**config.mk**
```make
export PLATFORM = asap7
export DESIGN_NAME = ctrl_sequencer_flat
export DESIGN_NICKNAME = d
export VERILOG_FILES = /design/src/rtl/ctrl_sequencer_if.sv /design/src/rtl/ctrl_sequencer.sv /design/src/flat_wrapper.sv
export SDC_FILE = /design/constraint.sdc
export NUM_CORES = 1
export LEC_CHECK = 0
export ABC_AREA = 1
export BUFFER_PORTS_ARGS = -buffer_cell BUFx2_ASAP7_75t_R
export CELL_PAD_IN_SITES_DETAIL_PLACEMENT = 1
export CELL_PAD_IN_SITES_GLOBAL_PLACEMENT = 2
export CORE_ASPECT_RATIO = 2
export CORE_MARGIN = 1.2
export CORE_UTILIZATION = 33
export CORNER = TC
export CTS_BUF_LIST = BUFx8_ASAP7_75t_R BUFx16f_ASAP7_75t_R
export DETAILED_ROUTE_END_ITERATION = 10
export GPL_TIMING_DRIVEN = 0
export PLACE_DENSITY = 0.95
export SETUP_SLACK_MARGIN = 10.0
export SLEW_MARGIN = 20
export SYNTH_ARGS = -nofsm -noshare
export SYNTH_HDL_FRONTEND = slang
export SYNTH_SLANG_ARGS = --single-unit
```
**constraint.sdc**
```tcl
# times in ps, capacitances in fF
create_clock -name I_clk -period 690 [get_ports I_clk]
set_input_delay 138 -clock I_clk [delete_from_list [all_inputs] [get_ports I_clk]]
set_output_delay 138 -clock I_clk [all_outputs]
set_load 2 [all_outputs]
```
**src/rtl/ctrl_sequencer_if.sv**
```systemverilog
// Bundle between the control sequencer, instruction memory and ALU.
// The sequencer takes the master view; memory/ALU/testbench take the slave view.
interface ctrl_sequencer_if #(
    parameter int PC_WIDTH = 16
);
    logic                O_mem_req;
    logic [PC_WIDTH-1:0] O_mem_addr;
    logic                I_mem_ack;
    logic [15:0]         I_mem_data;
    logic [15:0]         I_aluResult;
    logic                I_shldBranch;
    logic [4:0]          O_aluop;
    logic [2:0]          O_selD;
    logic [2:0]          O_selA;
    logic [2:0]          O_selB;
    logic [7:0]          O_imm;
    logic                O_en_fetch;
    logic                O_en_decode;
    logic                O_en_regread;
    logic                O_en_alu;
    logic                O_en_wb;
    logic                O_regwe;
    logic [PC_WIDTH-1:0] O_pc;

    modport master (
        output O_mem_req, O_mem_addr, O_aluop, O_selD, O_selA, O_selB, O_imm,
               O_en_fetch, O_en_decode, O_en_regread, O_en_alu, O_en_wb,
               O_regwe, O_pc,
        input  I_mem_ack, I_mem_data, I_aluResult, I_shldBranch
    );

    modport slave (
        input  O_mem_req, O_mem_addr, O_aluop, O_selD, O_selA, O_selB, O_imm,
               O_en_fetch, O_en_decode, O_en_regread, O_en_alu, O_en_wb,
               O_regwe, O_pc,
        output I_mem_ack, I_mem_data, I_aluResult, I_shldBranch
    );
endinterface

```
**src/rtl/ctrl_sequencer.sv**
```systemverilog
// Multi-cycle FETCH/DECODE/REGREAD/EXEC/WB sequencer and instruction decoder
// feeding the 16-bit ALU; the PC is updated from the ALU branch result in WB.
module ctrl_sequencer #(
    parameter int                  PC_WIDTH = 16,
    parameter logic [PC_WIDTH-1:0] RESET_PC = '0
) (
    input  logic             I_clk,
    input  logic             I_rst,
    ctrl_sequencer_if.master bus
);
    // One-hot encoding so each state bit is directly a registered stage enable.
    typedef enum logic [4:0] {
        S_FETCH   = 5'b00001,
        S_DECODE  = 5'b00010,
        S_REGREAD = 5'b00100,
        S_EXEC    = 5'b01000,
        S_WB      = 5'b10000
    } state_t;

    state_t              state_q, state_d;
    logic                req_q, req_d;
    logic [PC_WIDTH-1:0] pc_q, pc_d;
    logic [15:0]         ir_q, ir_d;
    logic                en_alu_q, en_alu_d;
    logic                regwe_q, regwe_d;
    logic [3:0]          opcode;

    assign opcode = ir_q[15:12];

    function automatic logic op_defined(input logic [3:0] op);
        return !(op inside {4'd6, 4'd7, 4'd14, 4'd15});
    endfunction

    function automatic logic op_writes_reg(input logic [3:0] op);
        return (op <= 4'd5) || (op inside {[4'd8:4'd11]});
    endfunction

    function automatic logic op_is_jump(input logic [3:0] op);
        return op inside {4'd12, 4'd13};
    endfunction

    always_comb begin
        state_d  = state_q;
        req_d    = req_q;
        pc_d     = pc_q;
        ir_d     = ir_q;
        en_alu_d = 1'b0;
        regwe_d  = 1'b0;
        unique case (state_q)
            S_FETCH: begin
                // After reset req starts low for one cycle; an ack then is ignored.
                if (!req_q) begin
                    req_d = 1'b1;
                end else if (bus.I_mem_ack) begin
                    ir_d    = bus.I_mem_data;
                    req_d   = 1'b0;
                    state_d = S_DECODE;
                end
            end
            S_DECODE:  state_d = S_REGREAD;
            S_REGREAD: begin
                state_d  = S_EXEC;
                en_alu_d = op_defined(opcode);
            end
            S_EXEC: begin
                state_d = S_WB;
                regwe_d = op_writes_reg(opcode);
            end
            S_WB: begin
                state_d = S_FETCH;
                req_d   = 1'b1;
                if (bus.I_shldBranch && op_is_jump(opcode))
                    pc_d = bus.I_aluResult[PC_WIDTH-1:0];
                else
                    pc_d = pc_q + PC_WIDTH'(1);
            end
            default: begin
                state_d = S_FETCH;
                req_d   = 1'b0;
            end
        endcase
    end

    always_ff @(posedge I_clk) begin
        if (I_rst) begin
            state_q  <= S_FETCH;
            req_q    <= 1'b0;
            pc_q     <= RESET_PC;
            ir_q     <= '0;
            en_alu_q <= 1'b0;
            regwe_q  <= 1'b0;
        end else begin
            state_q  <= state_d;
            req_q    <= req_d;
            pc_q     <= pc_d;
            ir_q     <= ir_d;
            en_alu_q <= en_alu_d;
            regwe_q  <= regwe_d;
        end
    end

    assign bus.O_mem_req    = req_q;
    assign bus.O_mem_addr   = pc_q;
    assign bus.O_pc         = pc_q;
    assign bus.O_aluop      = {ir_q[15:12], ir_q[8]};
    assign bus.O_selD       = ir_q[11:9];
    assign bus.O_selA       = ir_q[7:5];
    assign bus.O_selB       = ir_q[4:2];
    assign bus.O_imm        = ir_q[7:0];
    assign bus.O_en_fetch   = state_q[0];
    assign bus.O_en_decode  = state_q[1];
    assign bus.O_en_regread = state_q[2];
    assign bus.O_en_alu     = en_alu_q;
    assign bus.O_en_wb      = state_q[4];
    assign bus.O_regwe      = regwe_q;
endmodule

```
**src/flat_wrapper.sv**
```systemverilog
// flat-port wrapper written by rule: the top's interface ports become plain ports
module ctrl_sequencer_flat 
#(
    parameter int                  PC_WIDTH = 16,
    parameter logic [PC_WIDTH-1:0] RESET_PC = '0
)
  (I_clk, I_rst, bus_O_mem_req, bus_O_mem_addr, bus_O_aluop, bus_O_selD, bus_O_selA, bus_O_selB, bus_O_imm, bus_O_en_fetch, bus_O_en_decode, bus_O_en_regread, bus_O_en_alu, bus_O_en_wb, bus_O_regwe, bus_O_pc, bus_I_mem_ack, bus_I_mem_data, bus_I_aluResult, bus_I_shldBranch);
  ctrl_sequencer_if #(.PC_WIDTH(PC_WIDTH)) bus_i ();
  input  logic I_clk;
  input  logic I_rst;
  output wire logic [$bits(bus_i.O_mem_req)-1:0] bus_O_mem_req;
  output wire logic [$bits(bus_i.O_mem_addr)-1:0] bus_O_mem_addr;
  output wire logic [$bits(bus_i.O_aluop)-1:0] bus_O_aluop;
  output wire logic [$bits(bus_i.O_selD)-1:0] bus_O_selD;
  output wire logic [$bits(bus_i.O_selA)-1:0] bus_O_selA;
  output wire logic [$bits(bus_i.O_selB)-1:0] bus_O_selB;
  output wire logic [$bits(bus_i.O_imm)-1:0] bus_O_imm;
  output wire logic [$bits(bus_i.O_en_fetch)-1:0] bus_O_en_fetch;
  output wire logic [$bits(bus_i.O_en_decode)-1:0] bus_O_en_decode;
  output wire logic [$bits(bus_i.O_en_regread)-1:0] bus_O_en_regread;
  output wire logic [$bits(bus_i.O_en_alu)-1:0] bus_O_en_alu;
  output wire logic [$bits(bus_i.O_en_wb)-1:0] bus_O_en_wb;
  output wire logic [$bits(bus_i.O_regwe)-1:0] bus_O_regwe;
  output wire logic [$bits(bus_i.O_pc)-1:0] bus_O_pc;
  input wire logic [$bits(bus_i.I_mem_ack)-1:0] bus_I_mem_ack;
  input wire logic [$bits(bus_i.I_mem_data)-1:0] bus_I_mem_data;
  input wire logic [$bits(bus_i.I_aluResult)-1:0] bus_I_aluResult;
  input wire logic [$bits(bus_i.I_shldBranch)-1:0] bus_I_shldBranch;
  assign bus_O_mem_req = bus_i.O_mem_req;
  assign bus_O_mem_addr = bus_i.O_mem_addr;
  assign bus_O_aluop = bus_i.O_aluop;
  assign bus_O_selD = bus_i.O_selD;
  assign bus_O_selA = bus_i.O_selA;
  assign bus_O_selB = bus_i.O_selB;
  assign bus_O_imm = bus_i.O_imm;
  assign bus_O_en_fetch = bus_i.O_en_fetch;
  assign bus_O_en_decode = bus_i.O_en_decode;
  assign bus_O_en_regread = bus_i.O_en_regread;
  assign bus_O_en_alu = bus_i.O_en_alu;
  assign bus_O_en_wb = bus_i.O_en_wb;
  assign bus_O_regwe = bus_i.O_regwe;
  assign bus_O_pc = bus_i.O_pc;
  assign bus_i.I_mem_ack = bus_I_mem_ack;
  assign bus_i.I_mem_data = bus_I_mem_data;
  assign bus_i.I_aluResult = bus_I_aluResult;
  assign bus_i.I_shldBranch = bus_I_shldBranch;
  ctrl_sequencer #(.PC_WIDTH(PC_WIDTH), .RESET_PC(RESET_PC)) u_core (.I_clk(I_clk), .I_rst(I_rst), .bus(bus_i));
endmodule
```
* After elaboration in Yosys (flattened, before gate mapping)
Index checks and enable logic that the tools add are counted. Widths: inputs -> output; s select.
Cells by class: add/subtract/negate cells 1, multiply operators 0, div/mod/pow operators 0, order comparisons 3, eq/ne operators 13, shifts and indexed selects 0, mux-type cells 7, bitwise logic cells 2, reductions and logical operators 11
Operators with widths (count):
- $pmux 5 s4 | 1
- $add 16x1->16 const B | 1
- $eq 4x4->1 const B | 4
- $mux 16 | 1
- $mux 5 | 2
- $eq 4x3->1 const B | 2
- $eq 5x1->1 const B | 1
- $eq 5x2->1 const B | 1
- $eq 5x3->1 const B | 1
- $eq 5x4->1 const B | 1
- $eq 5x5->1 const B | 1
- $ge 4x4->1 const B | 1
- $le 4x3->1 const B | 1
- $le 4x4->1 const B | 1
- $reduce_bool 4->1 | 1
- $reduce_or 2->1 | 2
- $pmux 1 s3 | 1
- $reduce_and 3->1 | 1
- $reduce_or 3->1 | 1
- $logic_and 1x1->1 | 2
- $mux 1 | 2
- $ne 2x1->1 const B | 1
- $ne 2x2->1 const B | 1
- $not 1->1 | 2
- other kinds (4) | 4
Storage, ports and cells: register bits 40, bits in latches 0, bits in writable memories 0, memory bits (read-only) 0, bits of input ports 36, output and inout port bits 61, logic and storage cells 43, memories kept 0

* Logic depth before layout (Yosys ltp)
depth after elaboration 4, depth in mapped cells 9, depth with buffers taken out 8

* Least setup slack after synthesis
OpenSTA, ideal clock, no wires.
path type input to register, start point input port bus_I_shldBranch, end point register u_core.pc_q[4] (netlist: u_core.bus.O_mem_addr[4]), data arrival time 274.8 ps, required time 671.6 ps, path slack 396.9 ps, stages 7, cell sequence AND2x2 -> NAND2x2 -> INVx1 -> BUFx6f -> OAI21x1 -> AND2x2 -> OA21x2
On the way: cells in the longest elaborated chain, start to end 2
Ends and longest elaborated chain:
- start: declaration | line flat_wrapper.sv:28 | input wire logic [$bits(bus_i.I_shldBranch)-1:0] bus_I_shldBranch;
- $logic_and 1x1->1 | line ctrl_sequencer.sv:72 | if (bus.I_shldBranch && op_is_jump(opcode))
- $mux 16 | line ctrl_sequencer.sv:72
- end signal: assignment | line ctrl_sequencer.sv:95 | pc_q <= pc_d;
- end: declaration | line ctrl_sequencer.sv:22 | logic [PC_WIDTH-1:0] pc_q, pc_d;
No other way between the ends. A chain may end at the register's enable or synchronous reset.

* Worst setup path after layout
start point register u_core.pc_q[13] (netlist: u_core.bus.O_mem_addr[13]), end point output port bus_O_pc[13]
RTL lines:
- end: declaration | line flat_wrapper.sv:24 | output wire logic [$bits(bus_i.O_pc)-1:0] bus_O_pc;
No word-level cell between the ends.

==> metrics <==
Power, Total 166.7 uW; CP Class register to primary output; Reg area approximately 12 um^2; Fillers 753; clk root buf BUFx8; cell family with most CP delay buffers and inverters; clock sink count 40; uppermost layer routed M5; first drt pass iteration count 3; Setup crit end kind primary output; Tcrit/Tclk final 0.4759; area share of the largest cell type after synthesis 0.3249; H-tree Lvls 2; Syn Inst Count 301; Yosys reg bits 40; via-per-instance ratio between 5 and 6; Worst-Margin Slew 70.85 ps; static leakage 0.04704 uW; DP Area 45.97 um^2; Die X 9.774 um; Slew Limit Headroom 0.7786; Netlist Area Pre-Place 35.90 um^2; startpoint types register; routed len/inst ~1.5 um; Distinct cells, synth 28; 1st-iter DRT viols 10; clock skew 2.130 ps; initial core utilization 0.3377; largest family of logic cells by synthesized area compound AO/OA/AOI/OAI gates; RSZ-0062 raised after global routing no; Placement Setup Slack 369.7 ps; adder-cell share of the synthesized area 0; largest net degree at the start of global routing 13; run status completed; Seq/Total Area, Yosys 0.3249; WL final 777 um; Worst VDD drop 1.014 mV; cell mode on critical path BUFx2; # Post-CTS Setup Buffers 0; GP Congestion between 0.5 and 0.6; Max Cap Violations 0; clk buf depth 2; Mapped Nets 337; CTS Hold Bufs 0; setup slack after layout 361.6 ps; port bufs 95; XOR/XNOR Fraction of Synth Area 0.004468; post-synthesis area per instance 0.1193 um^2; worst-skew pair later-pin latency around 48 ps; P&R area growth vs syn 31.68%; core area around 110 um^2; first-pass GRT wire length 1284 um; largest cells by area after synthesis DFFHQNx1, AOI21x1, NAND2x1; Yosys top cell by area DFFHQNx1; row cnt 54; Worst-path clk slew 16 ps; design area 47.27 um^2; synthesis warning total 1; vias in the first global route around 2.7k; antenna viol nets, final 0; Total GRT Usage 0.05843; share of cells above drive strength 1 0.4802; simple-gate share of the synthesized area 0.2474; Antenna Cells 0; Worst EP required 552 ps; TritonCTS clock tree done; CP max stage delay 63 ps; post-CTS sizing 0; post-route minimum period 328.4 ps; Die Y 17.15 um; die area about 170 um^2; dpl hpwl 655.3 um; # IOs 97; post-synthesis compound-gate area fraction 0.2713; wire length on M4 68 um; Multi-input gate area 18.78 um^2; CP max stage cell DFFHQNx1; Max Fclk ~3000 MHz; Buf+Inv Stages, Crit Path 3; grt ovf 0; setup tns final 0 ps; Worst Path Max Fanout 5; crit path DAT approximately 190 ps; worst path cell trace INVx1 -> BUFx2 -> BUFx2; power per cell area 3527 nW/um^2; class of the worst hold path register to register; total CTS buffers 5; fin nets between 400 and 500; M3 routed WL 343 um; drc violations 0; final setup fails 0; Final Hold Viols 0; via count 2676; Pins Over Slew Limit 0; M2 Wirelength 321 um
flip-flops by register name (all words and copies together), names as in the netlist:
register and cells:
u_core.bus.O_regwe 1, u_core.ir_q 16, u_core.bus.O_en_alu 1, u_core.bus.O_mem_req 1, u_core.state_q 5, u_core.bus.O_mem_addr 16
metal layers:
layer,vias to the layer above,GRT usage
M6,0,0
M2,1373,0.1235
M4,48,0.02875
M1,1125,-
M7,-,0
M5,0,0.02540
M3,130,0.1091
logic make-up (layout without fill, tap and decap cells):
| kind of cell | count (synthesis) | count (layout) |
|---|---|---|
| AO/OA/AOI/OAI | 86 | 86 |
| buffers and inverters | 84 | 187 |
| AND/OR/NAND/NOR | 90 | 90 |
| XOR/XNOR | 1 | 1 |
| flip-flops | 40 | 40 |
worst min-delay path, stage by stage, from the launching register on:
cell	delay, ps
DFFHQNx1	54
AOI21x1	12
OA21x2	16
where the power goes:
part | internal [uW] | total (uW) | switching, uW
Combinational | 15.1 | 30.3 | 15.1
Clock | 34.9 | 58.8 | 23.9
Sequential | 74.4 | 77.7 | 3.21
Total | 125 | 167 | 42.2
synthesized netlist by cell type (all sizes together):
| master | n |
|---|---|
| AO21 | 5 |
| INV | 50 |
| OAI21 | 18 |
| BUF | 34 |
| OR4 | 2 |
| OA21 | 26 |
| NOR2 | 30 |
| NOR3 | 1 |
| AND4 | 1 |
| OR2 | 1 |
| OA211 | 1 |
| DFFHQN | 40 |
| AOI211 | 1 |
| NAND2 | 38 |
| AND3 | 4 |
| AND2 | 12 |
| OR3 | 1 |
| AOI221 | 2 |
| XOR2 | 1 |
| AOI21 | 33 |
final timing paths:
kind | from | to | slack [ps] | cells after the start
worst max-delay path | u_core.bus.O_mem_addr[13] | bus_O_pc[13] | 362 | 3
worst min-delay path | u_core.ir_q[12] | u_core.ir_q[12] | 68 | 2
worst max register to register | u_core.state_q[1] | u_core.bus.O_mem_addr[3] | 442 | 6
worst min register to register | u_core.ir_q[12] | u_core.ir_q[12] | 68 | 2
final cells by class:
| cell class | instances | share of cell area |
|---|---|---|
| Buffer | 34 | 0.06817 |
| Clock buffer | 7 | 0.02591 |
| Clock inverter | 1 | 0.001542 |
| Inverter | 50 | 0.04719 |
| Multi-Input combinational cell | 177 | 0.3973 |
| Sequential cell | 40 | 0.2468 |
| Tap cell | 108 | 0.06663 |
| Timing Repair Buffer | 95 | 0.1465 |
cell usage in the layout (no fill, tap or decap), types with 3 or more instances in the layout:
master / count
AND2x2: 12
AND3x1: 3
AO21x1: 5
AOI21x1: 33
BUFx2: 119
BUFx6f: 6
BUFx8: 7
DFFHQNx1: 40
INVx1: 47
INVx2: 3
NAND2x1: 32
NAND2x2: 6
NOR2x1: 25
NOR2x2: 5
OA21x2: 26
OAI21x1: 18
stage by stage:
stage | hold WS, ps | util | std cells
2_1_floorplan | 64.05 | - | 301
3_3_place_gp | 68.15 | 0.4325 | 504
3_5_place_dp | 68.45 | 0.4325 | 504
4_1_cts | 68.55 | 0.4447 | 512
5_1_grt | 71.42 | 0.4447 | 512
6_report | 67.95 | 0.4447 | 512
Note: power is estimated with default switching activity, not from simulation.
